The PDK used here is ASAP7 with modified .lib files: the timing, capacitance and power values were changed, while the .lef, .gds and wire RC files are unchanged. All results below are for the modified .lib, and differ from what the original PDK gives.

<file path="config.mk">
export PLATFORM = asap7
export DESIGN_NAME = pong_game_logic
export DESIGN_NICKNAME = d
export VERILOG_FILES = /design/src/rtl/pong_game_logic.sv
export SDC_FILE = /design/constraint.sdc
export NUM_CORES = 1
export LEC_CHECK = 0
export BUFFER_PORTS_ARGS = -buffer_cell BUFx2_ASAP7_75t_R
export CORE_MARGIN = 1
export CORE_UTILIZATION = 55
export CORNER = WC
export DETAILED_ROUTE_END_ITERATION = 16
export GPL_TIMING_DRIVEN = 1
export HOLD_SLACK_MARGIN = 15.0
export PLACE_DENSITY = 0.76
export SLEW_MARGIN = 20
export SYNTH_ARGS = -nofsm -noshare
export SYNTH_HDL_FRONTEND = slang
export SYNTH_SLANG_ARGS = --single-unit
export WC_NLDM_LIB_FILES = /design/modified/asap7sc7p5t_AO_RVT_SS_nldm_211120.lib /design/modified/asap7sc7p5t_INVBUF_RVT_SS_nldm_220122.lib /design/modified/asap7sc7p5t_OA_RVT_SS_nldm_211120.lib /design/modified/asap7sc7p5t_SIMPLE_RVT_SS_nldm_211120.lib /design/modified/asap7sc7p5t_SEQ_RVT_SS_nldm_220123.lib
</file>
<file path="constraint.sdc">
# times in ps, capacitances in fF
create_clock -name i_clk_vga -period 1520 [get_ports i_clk_vga]
set_input_delay 152 -clock i_clk_vga [delete_from_list [all_inputs] [get_ports i_clk_vga]]
set_output_delay 152 -clock i_clk_vga [all_outputs]
set_load 2 [all_outputs]
</file>
<file path="src/rtl/pong_game_logic.sv">
// Pong game-state engine: pad/ball physics, scoring and serve/play/over
// sequencing, advanced once per frame on the falling edge of vertical sync.
module pong_game_logic #(
  parameter int SCREEN_WIDTH  = 640,
  parameter int SCREEN_HEIGHT = 480,
  parameter int PAD_DISTANCE  = 20,
  parameter int PAD_WIDTH     = 10,
  parameter int PAD_HEIGHT    = 80,
  parameter int BALL_SIZE     = 8,
  parameter int PAD_SPEED     = 4,
  parameter int BALL_SPEED    = 3,
  parameter int SERVE_FRAMES  = 60,
  parameter int WIN_SCORE     = 9
) (
  input  logic       i_clk_vga,
  input  logic       i_rst,
  input  logic       i_vga_vs,
  input  logic       i_btn_l_up,
  input  logic       i_btn_l_dn,
  input  logic       i_btn_r_up,
  input  logic       i_btn_r_dn,
  output logic [8:0] o_pad_left,
  output logic [8:0] o_pad_right,
  output logic [9:0] o_ball_x,
  output logic [8:0] o_ball_y,
  output logic [3:0] o_score_left,
  output logic [3:0] o_score_right,
  output logic       o_point_pulse,
  output logic       o_game_over
);

  localparam int CW = (SERVE_FRAMES > 1) ? $clog2(SERVE_FRAMES) : 1;
  localparam logic [CW-1:0] C_CNT_LAST = CW'(SERVE_FRAMES - 1);
  localparam logic [3:0]    C_WIN      = 4'(WIN_SCORE);
  localparam logic [9:0]    C_CX       = 10'(SCREEN_WIDTH / 2);
  localparam logic [8:0]    C_CY       = 9'(SCREEN_HEIGHT / 2);
  localparam logic signed [10:0] C_HB    = 11'(BALL_SIZE / 2);
  localparam logic signed [10:0] C_BS    = 11'(BALL_SPEED);
  localparam logic signed [10:0] C_PS    = 11'(PAD_SPEED);
  localparam logic signed [10:0] C_PMIN  = 11'(PAD_HEIGHT / 2);
  localparam logic signed [10:0] C_PMAX  = 11'(SCREEN_HEIGHT - PAD_HEIGHT / 2);
  localparam logic signed [10:0] C_YMAX  = 11'(SCREEN_HEIGHT - BALL_SIZE / 2);
  localparam logic signed [10:0] C_XMAX  = 11'(SCREEN_WIDTH - BALL_SIZE / 2);
  localparam logic signed [10:0] C_LOUT  = 11'(PAD_DISTANCE);
  localparam logic signed [10:0] C_LFACE = 11'(PAD_DISTANCE + PAD_WIDTH);
  localparam logic signed [10:0] C_RFACE = 11'(SCREEN_WIDTH - PAD_DISTANCE - PAD_WIDTH);
  localparam logic signed [10:0] C_ROUT  = 11'(SCREEN_WIDTH - PAD_DISTANCE);
  localparam logic signed [10:0] C_REACH = 11'((PAD_HEIGHT + BALL_SIZE) / 2);

  typedef enum logic [1:0] {S_SERVE, S_PLAY, S_OVER} state_t;

  state_t        r_state;
  logic [CW-1:0] r_cnt;
  logic [3:0]    r_btn_m, r_btn_s;
  logic          r_vs_d1, r_vs_d2;
  logic [8:0]    r_pad_l, r_pad_r, r_ball_y;
  logic [9:0]    r_ball_x;
  logic          r_dx, r_dy;
  logic [3:0]    r_score_l, r_score_r;
  logic          r_point, r_over;

  logic                w_tick;
  logic signed [10:0]  w_x, w_y, w_nx, w_ny, w_nx_f, w_dl, w_dr;
  logic                w_dy_n, w_hit_l, w_hit_r, w_miss_l, w_miss_r;
  logic [8:0]          w_pad_l_n, w_pad_r_n;

  function automatic logic [8:0] f_pad(input logic [8:0] y, input logic up, input logic dn);
    logic signed [10:0] v;
    v = signed'({2'b00, y});
    if (up && !dn) begin
      v = v - C_PS;
      if (v < C_PMIN) v = C_PMIN;
    end else if (dn && !up) begin
      v = v + C_PS;
      if (v > C_PMAX) v = C_PMAX;
    end
    return v[8:0];
  endfunction

  always_ff @(posedge i_clk_vga or posedge i_rst) begin
    if (i_rst) begin
      r_btn_m <= '0;
      r_btn_s <= '0;
      r_vs_d1 <= 1'b0;
      r_vs_d2 <= 1'b0;
    end else begin
      r_btn_m <= {i_btn_l_up, i_btn_l_dn, i_btn_r_up, i_btn_r_dn};
      r_btn_s <= r_btn_m;
      r_vs_d1 <= i_vga_vs;
      r_vs_d2 <= r_vs_d1;
    end
  end

  assign w_tick    = r_vs_d2 & ~r_vs_d1;
  assign w_pad_l_n = f_pad(r_pad_l, r_btn_s[3], r_btn_s[2]);
  assign w_pad_r_n = f_pad(r_pad_r, r_btn_s[1], r_btn_s[0]);

  // Collisions are judged against the pads as they were before this tick.
  always_comb begin
    w_x    = signed'({1'b0, r_ball_x});
    w_y    = signed'({2'b00, r_ball_y});
    w_nx   = r_dx ? w_x + C_BS : w_x - C_BS;
    w_ny   = r_dy ? w_y + C_BS : w_y - C_BS;
    w_dy_n = r_dy;
    if (w_ny <= C_HB) begin
      w_ny   = C_HB;
      w_dy_n = 1'b1;
    end else if (w_ny >= C_YMAX) begin
      w_ny   = C_YMAX;
      w_dy_n = 1'b0;
    end
    w_dl = w_ny - signed'({2'b00, r_pad_l});
    w_dr = w_ny - signed'({2'b00, r_pad_r});
    w_hit_l = !r_dx && (w_nx - C_HB <= C_LFACE) && (w_x - C_HB > C_LOUT)
              && (w_dl < C_REACH) && (w_dl > -C_REACH);
    w_hit_r = r_dx && (w_nx + C_HB >= C_RFACE) && (w_x + C_HB < C_ROUT)
              && (w_dr < C_REACH) && (w_dr > -C_REACH);
    w_nx_f   = w_hit_l ? C_LFACE + C_HB : (w_hit_r ? C_RFACE - C_HB : w_nx);
    w_miss_l = (w_nx_f <= C_HB);
    w_miss_r = (w_nx_f >= C_XMAX);
  end

  always_ff @(posedge i_clk_vga or posedge i_rst) begin
    if (i_rst) begin
      r_state   <= S_SERVE;
      r_cnt     <= '0;
      r_pad_l   <= C_CY;
      r_pad_r   <= C_CY;
      r_ball_x  <= C_CX;
      r_ball_y  <= C_CY;
      r_dx      <= 1'b1;
      r_dy      <= 1'b1;
      r_score_l <= '0;
      r_score_r <= '0;
      r_point   <= 1'b0;
      r_over    <= 1'b0;
    end else begin
      r_point <= 1'b0;
      if (w_tick) begin
        case (r_state)
          S_SERVE: begin
            r_pad_l  <= w_pad_l_n;
            r_pad_r  <= w_pad_r_n;
            r_ball_x <= C_CX;
            r_ball_y <= C_CY;
            if (r_cnt == C_CNT_LAST) begin
              r_cnt   <= '0;
              r_state <= S_PLAY;
            end else begin
              r_cnt <= r_cnt + CW'(1);
            end
          end
          S_PLAY: begin
            r_pad_l <= w_pad_l_n;
            r_pad_r <= w_pad_r_n;
            r_dy    <= w_dy_n;
            if (w_miss_l || w_miss_r) begin
              r_point  <= 1'b1;
              r_ball_x <= C_CX;
              r_ball_y <= C_CY;
              // Serve heads toward the player who just conceded.
              r_dx     <= w_miss_r;
              if (w_miss_l) begin
                r_score_r <= r_score_r + 4'd1;
                r_over    <= (r_score_r + 4'd1 == C_WIN);
                r_state   <= (r_score_r + 4'd1 == C_WIN) ? S_OVER : S_SERVE;
              end else begin
                r_score_l <= r_score_l + 4'd1;
                r_over    <= (r_score_l + 4'd1 == C_WIN);
                r_state   <= (r_score_l + 4'd1 == C_WIN) ? S_OVER : S_SERVE;
              end
            end else begin
              r_ball_x <= w_nx_f[9:0];
              r_ball_y <= w_ny[8:0];
              if (w_hit_l) r_dx <= 1'b1;
              else if (w_hit_r) r_dx <= 1'b0;
            end
          end
          S_OVER: begin
            if (|r_btn_s) begin
              r_score_l <= '0;
              r_score_r <= '0;
              r_cnt     <= '0;
              r_over    <= 1'b0;
              r_state   <= S_SERVE;
            end
          end
          default: r_state <= S_SERVE;
        endcase
      end
    end
  end

  assign o_pad_left    = r_pad_l;
  assign o_pad_right   = r_pad_r;
  assign o_ball_x      = r_ball_x;
  assign o_ball_y      = r_ball_y;
  assign o_score_left  = r_score_l;
  assign o_score_right = r_score_r;
  assign o_point_pulse = r_point;
  assign o_game_over   = r_over;

endmodule
</file>
<file path="asap7_excerpts/config.mk">
# Excerpt of asap7/config.mk
# The design's config.mk overrides what is set with ?=.
export DONT_USE_CELLS          = *x1p*_ASAP7* *xp*_ASAP7*
export DONT_USE_CELLS          += SDF* ICG*
export MIN_ROUTING_LAYER       ?= M2
export MIN_CLK_ROUTING_LAYER   ?= M4
export MAX_ROUTING_LAYER       ?= M7
</file>
<file path="asap7_excerpts/tech.lef">
# Excerpt of asap7/lef/asap7_tech_1x_201209.lef
LAYER M2
  TYPE ROUTING ;
  DIRECTION HORIZONTAL ;
  WIDTH 0.018 ;
  PITCH 0.045 0.036 ;
END M2
LAYER M3
  TYPE ROUTING ;
  DIRECTION VERTICAL ;
  PITCH 0.036 ;
  WIDTH 0.018 ;
END M3
LAYER M4
  TYPE ROUTING ;
  DIRECTION HORIZONTAL ;
  PITCH 0.048 ;
  WIDTH 0.024 ;
END M4
LAYER M5
  TYPE ROUTING ;
  DIRECTION VERTICAL ;
  PITCH 0.048 ;
  WIDTH 0.024 ;
END M5
LAYER M6
  TYPE ROUTING ;
  DIRECTION HORIZONTAL ;
  PITCH 0.064 ;
  WIDTH 0.032 ;
END M6
LAYER M7
  TYPE ROUTING ;
  DIRECTION VERTICAL ;
  PITCH 0.064 ;
  WIDTH 0.032 ;
  TYPE ROUTING ;
  DIRECTION VERTICAL ;
END M7
# Excerpt of asap7/lef/asap7sc7p5t_28_R_1x_220121a.lef
SITE asap7sc7p5t
  CLASS CORE ;
  SIZE 0.054 BY 0.270 ;
END asap7sc7p5t
</file>
<file path="asap7_excerpts/setRC.tcl">
# Excerpt of asap7/setRC.tcl
# kohm/um and fF/um, for estimates until the routed wires are extracted.
set_layer_rc -layer M2 -resistance 4.62311E-02 -capacitance 1.84542E-01
set_layer_rc -layer M3 -resistance 3.63251E-02 -capacitance 1.53955E-01
set_layer_rc -layer M4 -resistance 2.03083E-02 -capacitance 1.89434E-01
set_layer_rc -layer M5 -resistance 1.93005E-02 -capacitance 1.71593E-01
set_layer_rc -layer M6 -resistance 1.18619E-02 -capacitance 1.76146E-01
set_layer_rc -layer M7 -resistance 1.25311E-02 -capacitance 1.47030E-01
set_wire_rc -signal -resistance 3.23151E-02 -capacitance 1.73323E-01
set_wire_rc -clock -resistance 5.13971E-02 -capacitance 1.44549E-01
</file>
<file path="asap7_excerpts/modified/cells.lib">
/* Modified .lib (not the original ASAP7 values) */
/* An excerpt, not the whole library; the values are the modified ones that the flow read. Cells:
   for some kinds of gate, the type with the most instances after synthesis (run 1). It also covers
   part of the worst setup path after synthesis (run 1). Some of that path's arcs have their delay
   table, with only the index points near the path's slews and loads. Where several tables fit an
   arc's edges, the slowest sets its delay; tables that set no delay on this path are left out. The
   other tables are samples, cut to their first index points. Units and nominal conditions, the same
   in each file, are given once. Other cells, attributes and tables are omitted. */
/* /design/modified/asap7sc7p5t_AO_RVT_SS_nldm_211120.lib (modified) */
library (asap7sc7p5t_AO_RVT_SS_nldm_211120) {
  delay_model : table_lookup;
  capacitive_load_unit (1,ff);
  leakage_power_unit : "1pW";
  time_unit : "1ps";
  voltage_unit : "1V";
  nom_voltage : 0.63;
  lu_table_template (delay_template_7x7_x1) {
    variable_1 : input_net_transition;
    variable_2 : total_output_net_capacitance;
  }
  power_lut_template (power_template_7x7_x1) {
    variable_1 : input_transition_time;
    variable_2 : total_output_net_capacitance;
  }
  cell (AO21x1_ASAP7_75t_R) {
    area : 0.08748;
    leakage_power () {
      value : 1914.68;
    }
    pin (Y) {
      direction : output;
      function : "(A1 * A2) + (B)";
      internal_power () {
        related_pin : "B";
        when : "(!A1 * !A2)";
        rise_power (power_template_7x7_x1) {
          index_1 ("5, 10, 20");
          index_2 ("0.72, 1.44, 2.88");
          values ( \
            "0.0627512, 0.0648098, 0.066383", \
            "0.0609335, 0.0630717, 0.0647936", \
            "0.0575915, 0.0594834, 0.0616256" \
          );
        }
      }
    }
    pin (A1) {
      direction : input;
      capacitance : 0.499071;
    }
    pin (A2) {
      direction : input;
      capacitance : 0.512404;
    }
    pin (B) {
      direction : input;
      capacitance : 0.513267;
    }
  }
  cell (AO31x2_ASAP7_75t_R) {
    area : 0.23328;
    pin (Y) {
      direction : output;
      function : "(A1 * A2 * A3) + (B)";
      timing () {
        related_pin : "B";
        timing_sense : positive_unate;
        timing_type : combinational;
        when : "(A1 * A2 * !A3)";
        cell_rise (delay_template_7x7_x1) {
          index_1 ("10, 20, 40");
          index_2 ("2.88, 5.76");
          values ( \
            "35.0746, 44.1787", \
            "38.1097, 47.1972", \
            "44.5229, 53.6014" \
          );
        }
      }
    }
    pin (A1) {
      direction : input;
      capacitance : 0.994105;
    }
    pin (A2) {
      direction : input;
      capacitance : 0.923645;
    }
    pin (A3) {
      direction : input;
      capacitance : 0.914596;
    }
    pin (B) {
      direction : input;
      capacitance : 0.833443;
    }
  }
}
/* /design/modified/asap7sc7p5t_INVBUF_RVT_SS_nldm_220122.lib (modified) */
library (asap7sc7p5t_INVBUF_RVT_SS_nldm_211120) {
  lu_table_template (delay_template_7x7_x1) {
    variable_1 : input_net_transition;
    variable_2 : total_output_net_capacitance;
  }
  cell (BUFx2_ASAP7_75t_R) {
    area : 0.0729;
    leakage_power () {
      value : 1791.61;
    }
    pin (Y) {
      direction : output;
      function : "A";
    }
    pin (A) {
      direction : input;
      capacitance : 0.410265;
    }
  }
  cell (BUFx6f_ASAP7_75t_R) {
    area : 0.1458;
    pin (Y) {
      direction : output;
      function : "A";
      timing () {
        related_pin : "A";
        timing_sense : positive_unate;
        timing_type : combinational;
        cell_fall (delay_template_7x7_x1) {
          index_1 ("20, 40");
          index_2 ("2.88, 5.76, 11.52");
          values ( \
            "33.1294, 37.0214, 43.5138", \
            "41.0421, 44.9606, 51.419" \
          );
        }
      }
    }
    pin (A) {
      direction : input;
      capacitance : 0.906584;
    }
  }
  cell (INVx1_ASAP7_75t_R) {
    area : 0.04374;
    leakage_power () {
      value : 622.299;
    }
    pin (Y) {
      direction : output;
      function : "!A";
      timing () {
        related_pin : "A";
        timing_sense : negative_unate;
        timing_type : combinational;
        cell_fall (delay_template_7x7_x1) {
          index_1 ("20, 40, 80");
          index_2 ("0.72, 1.44, 2.88, 5.76");
          values ( \
            "15.8523, 20.5432, 28.8679, 45.481", \
            "21.3759, 28.0049, 37.9898, 54.5883", \
            "28.8273, 38.3833, 52.3931, 72.9994" \
          );
        }
      }
    }
    pin (A) {
      direction : input;
      capacitance : 0.532465;
    }
  }
}
/* /design/modified/asap7sc7p5t_OA_RVT_SS_nldm_211120.lib (modified) */
library (asap7sc7p5t_OA_RVT_SS_nldm_211120) {
  lu_table_template (delay_template_7x7_x1) {
    variable_1 : input_net_transition;
    variable_2 : total_output_net_capacitance;
  }
  cell (OA211x2_ASAP7_75t_R) {
    area : 0.11664;
    pin (Y) {
      direction : output;
      function : "(A1 * B * C) + (A2 * B * C)";
      timing () {
        related_pin : "B";
        timing_sense : positive_unate;
        timing_type : combinational;
        when : "(A1 * !A2 * C)";
        cell_rise (delay_template_7x7_x1) {
          index_1 ("20, 40, 80");
          index_2 ("1.44, 2.88, 5.76");
          values ( \
            "65.2103, 75.1143, 91.727", \
            "73.089, 82.9625, 99.5606", \
            "86.5473, 96.5548, 113.314" \
          );
        }
      }
    }
    pin (A1) {
      direction : input;
      capacitance : 0.547547;
    }
    pin (A2) {
      direction : input;
      capacitance : 0.582498;
    }
    pin (B) {
      direction : input;
      capacitance : 0.44158;
    }
    pin (C) {
      direction : input;
      capacitance : 0.453939;
    }
  }
  cell (OA21x2_ASAP7_75t_R) {
    area : 0.10206;
    leakage_power () {
      value : 1921.67;
    }
    pin (Y) {
      direction : output;
      function : "(A1 * B) + (A2 * B)";
    }
    pin (A1) {
      direction : input;
      capacitance : 0.620736;
    }
    pin (A2) {
      direction : input;
      capacitance : 0.656938;
    }
    pin (B) {
      direction : input;
      capacitance : 0.643246;
    }
  }
}
/* /design/modified/asap7sc7p5t_SIMPLE_RVT_SS_nldm_211120.lib (modified) */
library (asap7sc7p5t_SIMPLE_RVT_SS_nldm_211120) {
  lu_table_template (delay_template_7x7_x1) {
    variable_1 : input_net_transition;
    variable_2 : total_output_net_capacitance;
  }
  power_lut_template (power_template_7x7_x1) {
    variable_1 : input_transition_time;
    variable_2 : total_output_net_capacitance;
  }
  cell (AND3x1_ASAP7_75t_R) {
    area : 0.08748;
    leakage_power () {
      value : 1507.8;
    }
    pin (Y) {
      direction : output;
      function : "(A * B * C)";
    }
    pin (A) {
      direction : input;
      capacitance : 0.433448;
    }
    pin (B) {
      direction : input;
      capacitance : 0.403795;
    }
    pin (C) {
      direction : input;
      capacitance : 0.403171;
    }
  }
  cell (AND5x1_ASAP7_75t_R) {
    area : 0.11664;
    pin (Y) {
      direction : output;
      function : "(A * B * C * D * E)";
      timing () {
        related_pin : "A";
        timing_sense : positive_unate;
        timing_type : combinational;
        cell_rise (delay_template_7x7_x1) {
          index_1 ("20, 40");
          index_2 ("5.76, 11.52");
          values ( \
            "96.2092, 137.794", \
            "102.267, 143.843" \
          );
        }
      }
    }
    pin (A) {
      direction : input;
      capacitance : 0.380009;
    }
    pin (B) {
      direction : input;
      capacitance : 0.342138;
    }
    pin (C) {
      direction : input;
      capacitance : 0.341092;
    }
    pin (D) {
      direction : input;
      capacitance : 0.340864;
    }
    pin (E) {
      direction : input;
      capacitance : 0.3709;
    }
  }
  cell (FAx1_ASAP7_75t_R) {
    area : 0.20412;
    pin (CON) {
      direction : output;
      function : "(!A * !B) + (!A * !CI) + (!B * !CI)";
      timing () {
        related_pin : "CI";
        timing_sense : negative_unate;
        timing_type : combinational;
        when : "(!A * B)";
        cell_rise (delay_template_7x7_x1) {
          index_1 ("10, 20, 40");
          index_2 ("0.72, 1.44");
          values ( \
            "36.3444, 48.1451", \
            "39.696, 51.5054", \
            "47.3172, 58.9502" \
          );
        }
      }
    }
    pin (SN) {
      direction : output;
      function : "(A * B * !CI) + (A * !B * CI) + (!A * B * CI) + (!A * !B * !CI)";
    }
    pin (A) {
      direction : input;
      capacitance : 1.91682;
    }
    pin (B) {
      direction : input;
      capacitance : 2.09734;
    }
    pin (CI) {
      direction : input;
      capacitance : 1.59155;
    }
  }
  cell (MAJx2_ASAP7_75t_R) {
    area : 0.13122;
    leakage_power () {
      value : 2152.52;
    }
    pin (Y) {
      direction : output;
      function : "(A * B) + (A * C) + (B * C)";
    }
    pin (A) {
      direction : input;
      capacitance : 0.633703;
    }
    pin (B) {
      direction : input;
      capacitance : 1.1927;
    }
    pin (C) {
      direction : input;
      capacitance : 1.00619;
    }
  }
  cell (NAND2x1_ASAP7_75t_R) {
    area : 0.08748;
    leakage_power () {
      value : 907.711;
    }
    pin (Y) {
      direction : output;
      function : "(!A) + (!B)";
      timing () {
        related_pin : "A";
        timing_sense : negative_unate;
        timing_type : combinational;
        cell_rise (delay_template_7x7_x1) {
          index_1 ("5, 10");
          index_2 ("0.72, 1.44");
          values ( \
            "13.7375, 18.0935", \
            "15.2465, 19.6399" \
          );
        }
      }
    }
    pin (A) {
      direction : input;
      capacitance : 0.971144;
    }
    pin (B) {
      direction : input;
      capacitance : 0.970666;
    }
  }
  cell (NOR2x1_ASAP7_75t_R) {
    area : 0.08748;
    leakage_power () {
      value : 1068.5;
    }
    pin (Y) {
      direction : output;
      function : "(!A * !B)";
      timing () {
        related_pin : "A";
        timing_sense : negative_unate;
        timing_type : combinational;
        cell_rise (delay_template_7x7_x1) {
          index_1 ("5, 10, 20");
          index_2 ("0.72, 1.44");
          values ( \
            "19.662, 26.2187", \
            "21.9633, 28.5686", \
            "25.9471, 32.6017" \
          );
        }
      }
    }
    pin (A) {
      direction : input;
      capacitance : 0.82738;
    }
    pin (B) {
      direction : input;
      capacitance : 0.840976;
    }
  }
  cell (OR3x1_ASAP7_75t_R) {
    area : 0.08748;
    leakage_power () {
      value : 1490.16;
    }
    pin (Y) {
      direction : output;
      function : "(A) + (B) + (C)";
    }
    pin (A) {
      direction : input;
      capacitance : 0.642539;
    }
    pin (B) {
      direction : input;
      capacitance : 0.597757;
    }
    pin (C) {
      direction : input;
      capacitance : 0.598366;
    }
  }
  cell (OR4x1_ASAP7_75t_R) {
    area : 0.10206;
    pin (Y) {
      direction : output;
      function : "(A) + (B) + (C) + (D)";
      timing () {
        related_pin : "C";
        timing_sense : positive_unate;
        timing_type : combinational;
        cell_fall (delay_template_7x7_x1) {
          index_1 ("10, 20, 40");
          index_2 ("0.72, 1.44, 2.88");
          values ( \
            "84.6792, 94.0874, 109.129", \
            "87.4639, 96.8613, 111.908", \
            "92.6151, 102.005, 117.07" \
          );
        }
      }
    }
    pin (A) {
      direction : input;
      capacitance : 0.648166;
    }
    pin (B) {
      direction : input;
      capacitance : 0.59656;
    }
    pin (C) {
      direction : input;
      capacitance : 0.591848;
    }
    pin (D) {
      direction : input;
      capacitance : 0.614187;
    }
  }
  cell (TIEHIx1_ASAP7_75t_R) {
    area : 0.04374;
    leakage_power () {
      value : 0.778679;
    }
    pin (H) {
      direction : output;
      function : "1";
    }
  }
  cell (XNOR2x2_ASAP7_75t_R) {
    area : 0.16038;
    leakage_power () {
      value : 2197.57;
    }
    pin (Y) {
      direction : output;
      function : "(A * B) + (!A * !B)";
      timing () {
        related_pin : "A";
        timing_sense : positive_unate;
        timing_type : combinational;
        when : "B";
        cell_rise (delay_template_7x7_x1) {
          index_1 ("5, 10, 20");
          index_2 ("1.44, 2.88");
          values ( \
            "35.4485, 41.9905", \
            "36.9196, 43.464", \
            "39.8191, 46.3515" \
          );
        }
      }
      internal_power () {
        related_pin : "B";
        when : "!A";
        rise_power (power_template_7x7_x1) {
          index_1 ("5, 10");
          index_2 ("1.44, 2.88, 5.76");
          values ( \
            "0.512382, 0.519692, 0.526769", \
            "0.507693, 0.51485, 0.521953" \
          );
        }
      }
    }
    pin (A) {
      direction : input;
      capacitance : 0.766862;
    }
    pin (B) {
      direction : input;
      capacitance : 0.729972;
    }
  }
}
/* /design/modified/asap7sc7p5t_SEQ_RVT_SS_nldm_220123.lib (modified) */
library (asap7sc7p5t_SEQ_RVT_SS_nldm_220123) {
  lu_table_template (delay_template_7x7) {
    variable_1 : input_net_transition;
    variable_2 : total_output_net_capacitance;
  }
  power_lut_template (passive_power_template_7x1) {
    variable_1 : input_transition_time;
  }
  cell (DFFASRHQNx1_ASAP7_75t_R) {
    area : 0.37908;
    leakage_power () {
      value : 3043.34;
    }
    pin (QN) {
      direction : output;
      function : "IQN";
      timing () {
        related_pin : "CLK";
        timing_sense : non_unate;
        timing_type : rising_edge;
        cell_fall (delay_template_7x7) {
          index_1 ("5, 10");
          index_2 ("0.72, 1.44, 2.88, 5.76");
          values ( \
            "85.9695, 95.9773, 111.167, 133.155", \
            "87.9298, 97.9602, 113.153, 135.126" \
          );
        }
      }
    }
    pin (CLK) {
      direction : input;
      capacitance : 0.499079;
      internal_power () {
        when : "(!D * !RESETN * !SETN * !QN)";
        rise_power (passive_power_template_7x1) {
          index_1 ("5, 10");
          values ( \
            "0.159201, 0.158022" \
          );
        }
      }
    }
    pin (D) {
      direction : input;
      capacitance : 0.606983;
    }
    pin (RESETN) {
      direction : input;
      capacitance : 0.809629;
    }
    pin (SETN) {
      direction : input;
      capacitance : 1.18037;
    }
    ff (IQN,IQNN) {
      clear : "!SETN";
      clocked_on : "CLK";
      next_state : "!D";
      preset : "!RESETN";
    }
  }
}
</file>
(results with the modified .lib)
==> Word level (Yosys, flattened, before mapping) <==
Index checks and enable logic that the tools add are counted.
{ "classes": {"add_sub_neg": 17, "mul": 0, "div": 0, "magnitude_cmp": 16, "n_eq_ne": 10, "shift": 0, "n_mux": 47, "n_bitwise": 2, "n_reduce_logical": 38} }
{ "op_table": {"columns": ["cell", "n"], "rows": [
  ["$mux 9", 9],
  ["$mux 11", 6],
  ["$ge 11x11->1 const B", 2],
  ["$gt 11x7->1 const B", 2],
  ["$le 11x4->1 const B", 2],
  ["$lt 11x7->1 const B", 2],
  ["$sub 11x10->11", 2],
  ["$add 9x3->10 const B", 2],
  ["$gt 10x9->1 const B", 2],
  ["$lt 10x7->1 const B", 2],
  ["$mux 4", 5],
  ["$pmux 10 s2", 1],
  ["$sub 9x3->10 const B", 2],
  ["$pmux 9 s2", 1],
  ["$pmux 4 s2", 2],
  ["$reduce_and 3->1", 5],
  ["$logic_and 1x1->1", 12],
  ["$mux 2", 6],
  ["$mux 6", 2],
  ["$pmux 6 s2", 1],
  ["$reduce_bool 2->1", 6],
  ["$add 10x2->11 const B", 1],
  ["$add 10x3->11 const B", 1],
  ["$add 11x4->11 const B", 1],
  ["other kinds (31)", 53]
]} }
{ "totals": {"register_bits": 67, "latch_bits": 0, "mem_bits_rw": 0, "rom_bits": 0, "in_bits": 7, "output_inout_bits": 47, "elab_cells": 146, "mem_count": 0} }

==> Logic depth before layout (Yosys ltp) <==
Gate-level depths: netlist (run 1).
{ "depth": {"word_depth": 16, "ltp_mapped": 21, "depth_no_buf": 17} }

==> Least setup slack after synthesis (run 1) <==
Ideal clock, no wire load.
{ "synth_timing": {"path_kind": "reg2reg", "start": "reg r_dy", "end": "reg r_dx", "setup_ps": 40.4, "t_arrival_ps": 1233.3, "required_time_ps": 1479.6, "setup_slack_ps": 246.3, "path_stages_with_launch": 20, "path_buffers": 2, "synth_period_minus_slack_ps": 1273.7, "path_cell_list": "DFFASRHQNx1 -> OA211x2 -> BUFx6f -> AND4x2 -> OA21x2 -> OR4x1 -> OR4x2 -> AND3x1 -> BUFx2 -> AO33x2 -> AO21x1 -> OAI21x1 -> INVx1 -> FAx1 -> INVx1 -> AND5x1 -> AND5x1 -> AO31x2 -> OR4x1 -> OA211x2"} }
{ "synth_between": {"elab_chain_len": 14, "elab_cells_between_ends": 24, "classes_between": "add/sub: 2; order compare: 8; mux: 7; reduce/logical: 7"} }
{ "synth_lines": {"columns": ["item", "line_no", "rtl"], "rows": [
  ["start: declaration", "58", "logic r_dx, r_dy;"],
  ["start signal: assignment", "156", "r_dy <= w_dy_n;"],
  ["$mux 11 (*)", "103", "w_ny = r_dy ? w_y + C_BS : w_y - C_BS;"],
  ["$ge 11x10->1", "108", "end else if (w_ny >= C_YMAX) begin"],
  ["$mux 11", "108", null],
  ["$mux 11 (*)", "105", "if (w_ny <= C_HB) begin"],
  ["$sub 11x10->11", "113", "w_dr = w_ny - signed'({2'b00, r_pad_r});"],
  ["$lt 11x7->1", "117", "&& (w_dr < C_REACH) && (w_dr > -C_REACH);"],
  ["$logic_and 1x1->1 (2 in series)", "117", null],
  ["$mux 11 (2 in series)", "118", "w_nx_f = w_hit_l ? C_LFACE + C_HB : (w_hit_r ? C_RFACE - C_HB : w_nx);"],
  ["$le 11x4->1 / $ge 11x11->1 (equally long branches)", "119, 120", null],
  ["$logic_or 1x1->1", "157", "if (w_miss_l || w_miss_r) begin"],
  ["$reduce_bool 3->1 (no source line)", null, null],
  ["$reduce_and 3->1 (no source line)", null, null],
  ["end signal: assignment", "162", "r_dx <= w_miss_r;"],
  ["end: declaration", "58", null]
]} }
Mark *: on every way between the ends. The rest lies on a longest branch, timed or not.
A chain may end at the register's enable or synchronous reset.

==> Worst setup path in the final report (run 1) <==
{ "layout_timing": {"start": "reg r_ball_y[0] (netlist: o_ball_y[0])", "end": "reg r_dx"} }
{ "layout_between": {"elab_chain_len": 15, "elab_cells_between_ends": 26, "classes_between": "add/sub: 4; order compare: 8; mux: 7; reduce/logical: 7"} }
{ "layout_lines": {"columns": ["item", "line_no", "rtl"], "rows": [
  ["start: declaration", "56", "logic [8:0] r_pad_l, r_pad_r, r_ball_y;"],
  ["start signal: assignment", "174", "r_ball_y <= w_ny[8:0];"],
  ["$sub 9x2->10 / $add 9x2->10 (equally long branches)", "103", null],
  ["$mux 11 (*)", "103", null],
  ["$ge 11x10->1", "108", null],
  ["$mux 11", "108", null],
  ["$mux 11 (*)", "105", null],
  ["$sub 11x10->11", "113", null],
  ["$lt 11x7->1", "117", null],
  ["$logic_and 1x1->1 (2 in series)", "117", null],
  ["$mux 11 (2 in series)", "118", null],
  ["$le 11x4->1 / $ge 11x11->1 (equally long branches)", "119, 120", null],
  ["$logic_or 1x1->1", "157", null],
  ["$reduce_bool 3->1 (no source line)", null, null],
  ["$reduce_and 3->1 (no source line)", null, null]
]} }
Marks and branches as above.

==> Use of the excerpt's cells after synthesis (run 1) <==
{ "synth_cells_by_type": {"columns": ["lib_cell", "n", "area_um2"], "rows": [
  ["INVx1", 82, 3.587],
  ["AO21x1", 64, 5.599],
  ["DFFASRHQNx1", 63, 23.882],
  ["BUFx2", 53, 3.864],
  ["NAND2x1", 40, 3.499],
  ["XNOR2x2", 38, 6.094],
  ["AND3x1", 38, 3.324],
  ["OA21x2", 33, 3.368],
  ["OR3x1", 31, 2.712],
  ["OR4x1", 24, 2.449],
  ["NOR2x1", 22, 1.925],
  ["OA211x2", 13, 1.516],
  ["MAJx2", 9, 1.181],
  ["AND5x1", 9, 1.050],
  ["AO31x2", 3, 0.700],
  ["BUFx6f", 3, 0.437],
  ["FAx1", 2, 0.408],
  ["TIEHIx1", 1, 0.044],
  ["other types (27)", 188, 23.882],
  ["total", 716, 89.521]
]} }

==> Cell delays on the worst setup path before layout (run 1) <==
Ideal clock, no wire load.
{ "synth_launch": {"path_kind": "reg2reg", "launch_clk_at_ps": 0.0} }
{ "synth_path_arcs": {"columns": ["lib_cell", "arc", "edges", "input_slew_ps", "load_cap_fF", "cell_delay_ps", "t_out_ps"], "rows": [
  ["DFFASRHQNx1", "CLK to QN", "rise to fall", 0.0, 2.65, 106.7, 106.7],
  ["OA211x2", "C to Y", "fall to fall", 61.7, 0.91, 111.8, 218.5],
  ["BUFx6f", "A to Y", "fall to fall", 33.4, 5.33, 41.8, 260.3],
  ["AND4x2", "D to Y", "fall to fall", 19.2, 1.67, 36.2, 296.5],
  ["OA21x2", "A2 to Y", "fall to fall", 16.7, 1.65, 61.0, 357.5],
  ["OR4x1", "C to Y", "fall to fall", 28.8, 0.61, 88.3, 445.8],
  ["OR4x2", "D to Y", "fall to fall", 32.7, 4.64, 133.8, 579.6],
  ["AND3x1", "B to Y", "fall to fall", 67.2, 0.41, 40.4, 620.0],
  ["BUFx2", "A to Y", "fall to fall", 12.7, 4.33, 44.8, 664.8],
  ["AO33x2", "B1 to Y", "fall to fall", 33.0, 1.31, 56.5, 721.3],
  ["AO21x1", "B to Y", "fall to fall", 21.0, 3.58, 44.6, 765.8],
  ["OAI21x1", "A1 to Y", "fall to rise", 36.9, 1.28, 43.0, 808.8],
  ["INVx1", "A to Y", "rise to fall", 53.8, 1.59, 32.8, 841.6],
  ["FAx1", "CI to CON", "fall to rise", 34.4, 0.99, 49.6, 891.2],
  ["FAx1", "CON to SN", "rise to fall", 83.3, 0.53, 37.5, 928.6],
  ["INVx1", "A to Y", "fall to rise", 49.4, 0.38, 21.7, 950.4],
  ["AND5x1", "A to Y", "rise to rise", 25.4, 0.37, 59.0, 1009.3],
  ["AND5x1", "E to Y", "rise to rise", 24.0, 0.83, 69.5, 1078.8],
  ["AO31x2", "B to Y", "rise to rise", 30.3, 5.28, 49.0, 1127.8],
  ["OR4x1", "C to Y", "rise to rise", 40.0, 0.44, 45.4, 1173.3],
  ["OA211x2", "B to Y", "rise to rise", 21.5, 0.61, 60.1, 1233.3]
]} }
{ "synth_capture": {"t_arrival_ps": 1233.3, "required_time_ps": 1479.6, "setup_slack_ps": 246.3} }

(results with the modified .lib)
==> impl_results.md, run 1 <==
* Status: complete, no violations
* IO buf count at 49
* Area delta synth->final at 7.52%
* Final-stage net count at roughly 800
* M4 wire length at 211 µm
* Critical path endpoint category: flop
* Top_reg_cell synth: DFFASRHQNx1
* Crit Path Max Fanout at 12
* First-pass GRT wire length at 3070 µm
* CTS buffer count at 9
* Per-cell routed wire length at roughly 2.2 µm
* Design Power at between 100 and 150 µW
* Inst Count DP at roughly 870
* DRT iter0 DRCs at 233
* Synth top area share at a little over a quarter
* Count leader, synth: INVx1
* CTS tree: built
* Most frequent cells after synthesis: INVx1 (82), AO21x1 (64), DFFASRHQNx1 (63)
* Maximum vdd ir drop at between 0.6 and 0.7 mV
* Largest area contributor in the netlist: DFFASRHQNx1
* Detail Placement HPWL at 1470 µm
* Ratio of final minimum period to clock period at 91.8%
* Hold Violations, Final at 0
* CTS Buffer Depth at 2
* Largest cells by area after synthesis: DFFASRHQNx1 (27%), XNOR2x2 (6.8%), AO21x1 (6.3%), BUFx2 (4.3%), INVx1 (4.0%)
* CTS root buffer: BUFx4
* Final max-slew violation count at 0
* Die W at about 15 µm
* Post-Route WL at around 1900 µm
* Syn Area/Cell at around 0.13 µm²
* Post-route ant nets at 0
* Worst-path clk slew at 43 ps
* Largest net degree at the start of global routing at 35
* Core area at roughly 160 µm²
* Number of H-tree levels at 3
* Height of the die at ~15 µm
* Pleak at between 1000 and 1500 nW
* Vias in the first global route at roughly 6,400
* Seq/Total Area, Yosys at a little over a quarter
* Min Tclk post-route at around 1400 ps
* Skew-Pair Late Insertion Delay at approximately 110 ps
* Synthesized instance count at ~700
* Worst Setup Start Kind: flop
* Fin Hold WS at just over 40 ps
* Crit-path max cell delay at around 160 ps
* Initial Utilization at between 50 and 60%
* Synth Cell Area at roughly 90 µm²
* CTS sink count at 63
* Yosys warning total at 1
* Worst endpoint required time at 1597 ps
* Dpl ws at around 140 ps
* DR pass1 iterations at 4
* Count of final setup violators at 0
* PostCTS Resize Cnt at 0
* Max Clock Freq at 717 MHz
* Critical path's top delay family: simple AND/OR/NAND/NOR gates
* Synth async-reset ratio at between 90% and 100%
* Skew final at 7.59 ps
* Fin worst setup slack at about 120 ps
* Vias at 7,120
* Crit-path cells: OA211x2, AND4x2, NOR3x1, OR4x1, OR4x2, AND3x1, AO33x2, AO21x1, OAI21x1, INVx1, FAx1, INVx1, AND5x1, AND5x1, AO31x2, OR4x1, OA211x2
* RSZ-0062 raised after global routing: false
* Slew @ Worst Pin at 216 ps
* Critical path type: flop to flop
* Slew HR at between 30% and 40%
* Unique cell type count in the Yosys netlist at between 40 and 50
* M3 WL post-DR at 979 µm
* Gr usage total at 10.9%
* Filler cells at 847
* Postcts setup bufs at 0
* Die ar. at between 200 and 250 µm²
* Worst min path class: input pin to flop
* Congestion Overflow GR at 0
* Num rows at 46
* CP Data Arrival Time at approximately 1500 ps
* Slowest CP cell: DFFASRHQNx1
* Cell Pwr Density at between 1000 and 1500 nW/µm²
* Remaining DRCs at 0
* GPL Wtd Cong at a little over 0.6
* MaxCap Viol Count at 0
* Ant. Diodes at 0
* Buf+Inv Stages, Crit Path at 2
* Seq cells post-synth at 63
* DR vias/cell at 8.04
* Share of layout cells above drive strength 1 at between 20% and 30%
* Post-Route Setup TNS at 0 ps
* DRT M2 WL at slightly below 700 µm
* Cts hold-fix bufs at 0
* IO Count at 54
* Finished Layout Cells at 886
[worst paths after layout]
| path | from | endpoint | slack, ps | cells after the start |
|---|---|---|---|---|
| setup / recovery | o_ball_y[0] | r_dx | 125 | 17 |
| hold / removal | i_vga_vs | r_vs_d1 | 41 | 1 |
| setup reg to reg | o_ball_y[0] | r_dx | 125 | 17 |
| hold reg to reg | r_btn_m[2] | r_btn_s[2] | 75 | 1 |
| max in group asynchronous | i_rst | o_ball_x[8] | 1187 | 3 |
| min in group asynchronous | i_rst | r_cnt[3] | 83 | 2 |
[metrics by stage]
step	cell area [µm²]	utilization, %
6_report	96.3	61.1
5_1_grt	96.3	61.1
4_1_cts	96.3	61.1
3_5_place_dp	94.8	60.1
3_3_place_gp	94.8	60.1
2_1_floorplan	92.4	-
[area by class of cell]
cell class / instances / area, µm² / area share, %
Inverter: 82 / 3.63 / 3.77
Tap cell: 92 / 2.68 / 2.79
Tie cell: 67 / 2.93 / 3.04
Multi-Input combinational cell: 512 / 57.6 / 59.8
Sequential cell: 63 / 23.9 / 24.8
Clock inverter: 6 / 0.539 / 0.560
Timing Repair Buffer: 55 / 4.10 / 4.26
Clock buffer: 9 / 0.919 / 0.954
[metal layers]
layer	global-route usage [%]	share of wire (%)
M2	25.6	36
M3	22.0	51
M4	2.43	11
M5	2.68	2.5
M6	0	0
M7	0	0
[worst reg2reg max path, stage by stage (launching register included)]
cell and delay [ps]:
DFFASRHQNx1 163, OA211x2 144, AND4x2 77, NOR3x1 48, OR4x1 98, OR4x2 140
AND3x1 71, AO33x2 67, AO21x1 47, OAI21x1 48, INVx1 34, FAx1 102
INVx1 27, AND5x1 63, AND5x1 71, AO31x2 53, OR4x1 51, OA211x2 62
[report_power, final]
part	switching [mW]	internal (mW)	leakage (nW)
registers	0.00941	0.0249	107
clock network	0.0163	0.00995	21.9
logic	0.0300	0.0310	940
total	0.0557	0.0658	1070
[sequential cells by signal (all words and copies together), names as in the netlist, 4 cells and up]
register and cells:
o_ball_x 10, o_ball_y 9, o_pad_left 7, o_pad_right 7, r_cnt 6, o_score_left 4
o_score_right 4, r_btn_m 4, r_btn_s 4
[cells by family after synthesis]
| kind of cell | count (synthesis) | synth area share [%] |
|---|---|---|
| AND/OR/NAND/NOR | 237 | 25.4 |
| AO/OA/AOI/OAI | 219 | 29.1 |
| buffers and inverters | 139 | 8.91 |
| flip-flops | 63 | 26.7 |
| XOR/XNOR | 45 | 8.08 |
| adder cells (fa/ha/maj) | 11 | 1.78 |
| other | 2 | 0.0977 |
[placed cells by master, fill, tap and decap left out, types with 6 or more instances in the layout]
cell,netlist,final
XOR2x2,6,6
BUFx3,1,6
OR2x2,13,13
AO32x1,11,11
NOR2x1,22,22
AO21x1,64,64
BUFx4,0,9
NAND2x1,40,40
AND4x1,12,12
OAI21x1,24,24
INVx1,82,81
NOR3x1,6,6
OA211x2,13,13
AND5x1,9,9
OAI22x1,7,7
AOI21x1,13,13
DFFASRHQNx1,63,63
AND3x1,38,38
AOI211x1,6,6
OR3x1,31,31
AND2x2,30,30
OA21x2,33,33
BUFx2,53,49
XNOR2x2,38,38
MAJx2,9,9
TIEHIx1,1,63
AO22x1,17,17
OR4x1,24,24
Note: power is estimated with default switching activity, not from simulation.
==> run 2: changes to the inputs <==
--- a/config.mk
+++ b/config.mk
@@ -5,7 +5,7 @@
 export SDC_FILE = /design/constraint.sdc
 export NUM_CORES = 1
 export LEC_CHECK = 0
-export BUFFER_PORTS_ARGS = -buffer_cell BUFx2_ASAP7_75t_R
+export BUFFER_PORTS_ARGS = -buffer_cell BUFx4_ASAP7_75t_R
 export CORE_MARGIN = 1
 export CORE_UTILIZATION = 55
 export CORNER = WC
(results with the modified .lib)
==> impl_results.md, run 2 (same netlist as run 1, synthesis figures left out) <==
* DRT iter0 DRCs at 223 (-4.3%)
* Crit Reg-Reg Startpoint: o_ball_y[2]
* R2R Path End: r_dx
* Fin worst setup slack at 146 ps (+21.6 ps)
* Initial Utilization at 56.8% (unchanged)
* Pleak at 1140 nW (+6.4%)
* Final max-slew violation count at 0 (unchanged)
* Die ar. at 218 µm² (unchanged)
* Height of the die at 14.8 µm (unchanged)
* Reg-to-reg slack, setup at 146 ps (+22 ps)
* Skew final at 7.08 ps (-0.509 ps)
* Max Clock Freq at 728 MHz (+1.6%)
* Largest register FFs at 10 (unchanged)
* Critical path endpoint category: flop
* Count of final setup violators at 0 (unchanged)
* CTS tree: built
* Remaining DRCs at 0 (unchanged)
* Post-Route WL at 1910 µm (-1.1%)
* Postcts setup bufs at 0 (unchanged)
* IO buf count at 49 (unchanged)
* Hold path cells at 1 (unchanged)
* Worst Setup Start Kind: flop
* Post-route ant nets at 0 (unchanged)
* Sw Share at 43.6% (-1.8 points)
* Slowest CP cell: OR4x2
* Number of H-tree levels at 3 (unchanged)
* Min Tclk post-route at 1374 ps (-21.6 ps)
* Most frequent cells in the layout: INVx1 (81), AO21x1 (64), DFFASRHQNx1 (63), TIEHIx1 (63), BUFx4 (58)
* Pint at 69.1 µW (+5.0%)
* Min-Delay Endpoint: r_vs_d1
* Cell Pwr Density at 1270 nW/µm² (about the same)
* CP Launch Point: o_ball_y[2]
* DR pass1 iterations at 4 (unchanged)
* Detail Placement HPWL at 1460 µm (-0.87%)
* Die W at 14.8 µm (unchanged)
* CP Data Arrival Time at 1450 ps (-22 ps)
* Final-stage net count at 800 (+0.13%)
* DR vias/cell at 8.01 (-0.38%)
* Worst-path clk slew at 40 ps (-3 ps)
* Clock share of power at 21.7% (+0.2 points)
* Logic gate share of total power at 50.8% (+0.3 points)
* CTS buffer count at 9 (unchanged)
* Gr usage total at 10.7% (-0.19 points)
* Critical path type: flop to flop
* Ratio of final minimum period to clock period at 90.4% (-1.4 points)
* Crit Path Max Fanout at 15 (+3)
* Crit-path cells: BUFx3, OA211x2, AND4x2, OA21x2, OR4x1, OR4x2, AND3x1, AO33x2, AO21x1, OAI21x1, INVx1, FAx1, INVx1, AND5x1, AND5x1, AO31x2, OR4x1, OA211x2
* Skew-Pair Late Insertion Delay at 106 ps (about the same)
* RSZ-0062 raised after global routing: false
* MaxCap Viol Count at 0 (unchanged)
* Switching power at 54.4 µW (-2.4%)
* Commonest non-fill, non-tap cell in the layout: INVx1
* PostCTS Resize Cnt at 0 (unchanged)
* Final Util at 62.1% (+0.99 points)
* Ant. Diodes at 0 (unchanged)
* Cts hold-fix bufs at 0 (unchanged)
* Hold Startpoint: i_vga_vs
* Largest net degree at the start of global routing at 35 (unchanged)
* Status: complete, no violations
* Slew HR at 33.2% (+0.66 points)
* Post-Route Setup TNS at 0 ps (unchanged)
* Crit-path max cell delay at 140 ps (-23 ps)
* Core area at 158 µm² (unchanged)
* Congestion Overflow GR at 0 (unchanged)
* CTS Buffer Depth at 2 (unchanged)
* Area delta synth->final at 9.27%
* Finished Layout Cells at 888 (+0.23%)
* Num rows at 46 (unchanged)
* Worst endpoint required time at 1596 ps (about the same)
* IO Count at 54 (unchanged)
* Per-cell routed wire length at 2.15 µm (-1.3%)
* GPL Wtd Cong at 0.598 (-2.9%)
* First-pass GRT wire length at 3000 µm (-2.4%)
* CTS sink count at 63 (unchanged)
* Slew @ Worst Pin at 214 ps (-2.11 ps)
* Dpl ws at 163 ps (+20.4 ps)
* Inst Count DP at 872 (+0.11%)
* Design Power at 125 µW (+1.6%)
* Sequential power share at 27.5% (-0.5 points)
* CTS root buffer: BUFx4
* Share of layout cells above drive strength 1 at 29.6% (+0.18 points)
* Vias at 7,109 (-0.15%)
* Hold Violations, Final at 0 (unchanged)
* Worst min path class: input pin to flop
* Maximum vdd ir drop at 0.422 mV (-32%)
* R2R cell count at 18 (+1)
* Vias in the first global route at 6,222 (-3.5%)
run 2: changes by cell type in the layout (fill, tap and decap cells not counted), sizes merged:
cell  delta
BUF      +4
INV      -2
run 2: how the worst max path moves through the flow:
stage	endpoint	slack [ps]	cells after the start
2_1_floorplan	r_dx	246	19
3_3_place_gp	r_dx	183	18
3_5_place_dp	r_dx	163	18
4_1_cts	r_dx	156	18
5_1_grt	r_dx	121	18
6_report	r_dx	146	18
run 2: critical path, delay by kind of cell, from the launching register on:
kind | cells | cell delay (ps)
compound gates | 7 | 474
fa+ha+maj | 1 | 98
buf+inv | 3 | 124
flops | 1 | 97
simple gates | 7 | 544
run 2: area by class of cell:
cell class | instances | area [µm²]
Fill cell | 855 | 59.8
Multi-Input combinational cell | 512 | 57.6
Clock buffer | 12 | 1.18
Sequential cell | 63 | 23.9
Inverter | 82 | 3.63
Timing Repair Buffer | 56 | 5.61
Tap cell | 92 | 2.68
Clock inverter | 4 | 0.321
Tie cell | 67 | 2.93
run 2: through the flow:
stage / hold WS, ps / instance area [µm²]
final: 55.4 / 97.8
after global routing: 47.0 / 97.8
after CTS: 52.1 / 97.8
after detailed placement: 76.2 / 96.3
after global placement: 75.1 / 96.3
after floorplan: 74.7 / 92.4
run 2: power by group through the flow:
| stage | sequential (mW) | clock [mW] | combinational [mW] |
|---|---|---|---|
| floorplan | 0.0281 | 0 | 0.0608 |
| global placement | 0.0344 | 0 | 0.0618 |
| detailed placement | 0.0347 | 0 | 0.0629 |
| CTS | 0.0340 | 0.0275 | 0.0630 |
| global route | 0.0347 | 0.0287 | 0.0660 |
| finish | 0.0342 | 0.0271 | 0.0633 |
run 2: layer usage:
layer / vias up / global-route usage [%] / wire length [µm]
M1: 2624 / - / -
M2: 3908 / 26.3 / 715
M3: 524 / 21.0 / 951
M4: 53 / 1.95 / 202
M5: 0 / 2.72 / 43
M6: 0 / 0 / 0
M7: - / 0 / 0
==> run 3: changes to the inputs <==
--- a/config.mk
+++ b/config.mk
@@ -12,7 +12,7 @@
 export DETAILED_ROUTE_END_ITERATION = 16
 export GPL_TIMING_DRIVEN = 1
 export HOLD_SLACK_MARGIN = 15.0
-export PLACE_DENSITY = 0.76
+export PLACE_DENSITY = 0.79
 export SLEW_MARGIN = 20
 export SYNTH_ARGS = -nofsm -noshare
 export SYNTH_HDL_FRONTEND = slang
==> constraint.sdc (replaced) <==
# times in ps, capacitances in fF
create_clock -name i_clk_vga -period 1240 [get_ports i_clk_vga]
set_input_delay 124 -clock i_clk_vga [delete_from_list [all_inputs] [get_ports i_clk_vga]]
set_output_delay 124 -clock i_clk_vga [all_outputs]
set_load 2 [all_outputs]
(results with the modified .lib)
==> impl_results.md, run 3 (same netlist as run 1, synthesis figures left out) <==
* Layer with the highest usage: M2
* Multi-input logic area at 57.8 µm² (+0.38%)
* IO buf count at 49 (unchanged)
* Area delta synth->final at 12.1%
* Post-route ant nets at 0 (unchanged)
* Height of the die at 14.8 µm (unchanged)
* Cts hold-fix bufs at 0 (unchanged)
* Count of final setup violators at 0 (unchanged)
* IO Count at 54 (unchanged)
* Critical path endpoint category: flop
* Hold Violations, Final at 0 (unchanged)
* CTS root buffer: BUFx4
* CTS sink count at 63 (unchanged)
* Core area at 158 µm² (unchanged)
* GRT M2 Usage at 25.8% (-0.43 points)
* DR vias/cell at 7.89 (-1.4%)
* CP Data Arrival Time at 1299 ps (-150 ps)
* Num rows at 46 (unchanged)
* GR Util M4 at 2.46% (+0.52 points)
* Min Tclk post-route at 1222 ps (-151 ps)
* DRT iter0 DRCs at 221 (-0.90%)
* MaxCap Viol Count at 0 (unchanged)
* Worst min path class: input pin to flop
* Cell Pwr Density at 1520 nW/µm² (+19%)
* Critical path's top delay family: simple AND/OR/NAND/NOR gates
* Remaining DRCs at 0 (unchanged)
* CTS buffer count at 9 (unchanged)
* Die ar. at 218 µm² (unchanged)
* DR pass1 iterations at 4 (unchanged)
* Worst Setup Start Kind: flop
* Status: complete, no violations
* Crit-path max cell delay at 104 ps (-36 ps)
* Die W at 14.8 µm (unchanged)
* Slew HR at 37.6% (+4.4 points)
* Skew final at 7.09 ps (+0.0150 ps)
* Skew-Pair Late Insertion Delay at 107 ps (about the same)
* Vias at 7,206 (+1.4%)
* Design Power at 153 µW (+22%)
* Slowest CP cell: DFFASRHQNx1
* Vias in the first global route at 6,383 (+2.6%)
* Ratio of final minimum period to clock period at 98.6% (+8.2 points)
* Maximum vdd ir drop at 0.583 mV (+38%)
* Most frequent CP cell: OR4x1
* Register area at 23.9 µm² (unchanged)
* M3 Use GR at 21.6% (+0.58 points)
* Crit Path Max Fanout at 8 (-7)
* Most frequent cells in the layout: INVx1 (80), DFFASRHQNx1 (63), TIEHIx1 (63), AO21x1 (62), BUFx4 (58)
* Share of layout cells above drive strength 1 at 32.3% (+2.6 points)
* Commonest non-fill, non-tap cell in the layout: INVx1
* Per-cell routed wire length at 2.12 µm (-1.4%)
* Max Clock Freq at 818 MHz (+12%)
* Slew @ Worst Pin at 200 ps (-14.0 ps)
* Final-stage net count at 825 (+3.1%)
* CTS Buffer Depth at 2 (unchanged)
* Initial Utilization at 56.8% (unchanged)
* GPL Wtd Cong at 0.594 (-0.67%)
* Filler cells at 842 (-1.5%)
* Congestion Overflow GR at 0 (unchanged)
* Ant. Diodes at 0 (unchanged)
* Crit-path cells: BUFx3, AND3x1, OA211x2, OA21x2, OR4x1, AO21x2, OR4x1, MAJx2, AO21x2, OAI21x1, INVx1, FAx1, INVx1, AND5x1, AND5x1, AO31x2, OR4x1, OA211x2
* Worst endpoint required time at 1317 ps (-279 ps)
* Buf+Inv Stages, Crit Path at 3 (unchanged)
* Worst-path clk slew at 42 ps (+2 ps)
* CTS tree: built
* First-pass GRT wire length at 3050 µm (+1.7%)
* Final max-slew violation count at 0 (unchanged)
* Gr usage total at 10.8% (+0.085 points)
* Detail Placement HPWL at 1470 µm (+0.67%)
* Fin Hold WS at 29.2 ps (-26.2 ps)
* Number of H-tree levels at 3 (unchanged)
* Largest net degree at the start of global routing at 40 (+14%)
* Largest register FFs at 10 (unchanged)
* Post-Route WL at 1940 µm (+1.4%)
* Critical path type: flop to flop
* Pleak at 1210 nW (+6.3%)
-- run 3: changes by cell type in the layout (fill, tap and decap cells not counted) --
| cell | previous run | this run |
|---|---|---|
| BUFx6f | 0 | 2 |
| INVx5 | 0 | 1 |
| BUFx4f | 0 | 1 |
| AND2x4 | 0 | 1 |
| NOR3x1 | 6 | 5 |
| AO21x2 | 0 | 2 |
| NOR3x2 | 0 | 1 |
| AO21x1 | 64 | 62 |
| INVx4 | 3 | 1 |
| AND2x2 | 30 | 29 |
| BUFx3 | 10 | 31 |
| INVx1 | 81 | 80 |
| INVx2 | 0 | 3 |
-- run 3: where the power goes --
part | internal [mW] | switching (mW) | leakage (nW)
registers | 0.0305 | 0.0116 | 107
logic | 0.0410 | 0.0363 | 1080
clock network | 0.0133 | 0.0187 | 21.5
total | 0.0849 | 0.0665 | 1210
-- run 3: area by class of cell --
type	count	area share (%)
Multi-Input combinational cell	512	57.6
Sequential cell	63	23.8
Timing Repair Buffer	81	7.92
Inverter	82	3.63
Tie cell	67	2.92
Tap cell	92	2.67
Clock buffer	11	1.09
Clock inverter	5	0.363
-- run 3: per-stage QoR --
| step | utilization (%) | std cells | setup TNS (ps) | cell area [µm²] | worst slack (ps) |
|---|---|---|---|---|---|
| floorplan | - | 781 | 0 | 92.5 | 0.371 |
| finish | 63.7 | 913 | 0 | 100 | 17.6 |
| global placement | 62.0 | 887 | 0 | 97.6 | 32.3 |
| global route | 63.7 | 913 | -6.30 | 100 | -6.30 |
| CTS | 62.9 | 903 | 0 | 99.1 | 6.07 |
| detailed placement | 62.0 | 887 | 0 | 97.6 | 14.2 |
-- run 3: timing repair --
action,CTS,global route
setup buffers,0,10
hold endpoints to repair,0,0
gates resized for setup,0,9
setup endpoints to repair,0,4
-- run 3: worst paths after layout --
check | start | end | slack (ps) | cells past startpoint
worst max-delay path | r_dy | r_dx | 18 | 18
worst min-delay path | i_vga_vs | r_vs_d1 | 29 | 1
worst max register to register | r_dy | r_dx | 18 | 18
worst min register to register | r_btn_m[1] | r_btn_s[1] | 76 | 1
max in group asynchronous | i_rst | o_pad_left[4] | 932 | 3
min in group asynchronous | i_rst | r_btn_m[1] | 69 | 2
-- run 3: routing by layer --
metal / wire length, µm / share of wire (%) / vias up
M7: 0 / 0 / -
M6: 0 / 0 / 0
M5: 46 / 2.4 / 0
M4: 212 / 11 / 54
M3: 969 / 50 / 532
M2: 711 / 37 / 3947
M1: - / - / 2673
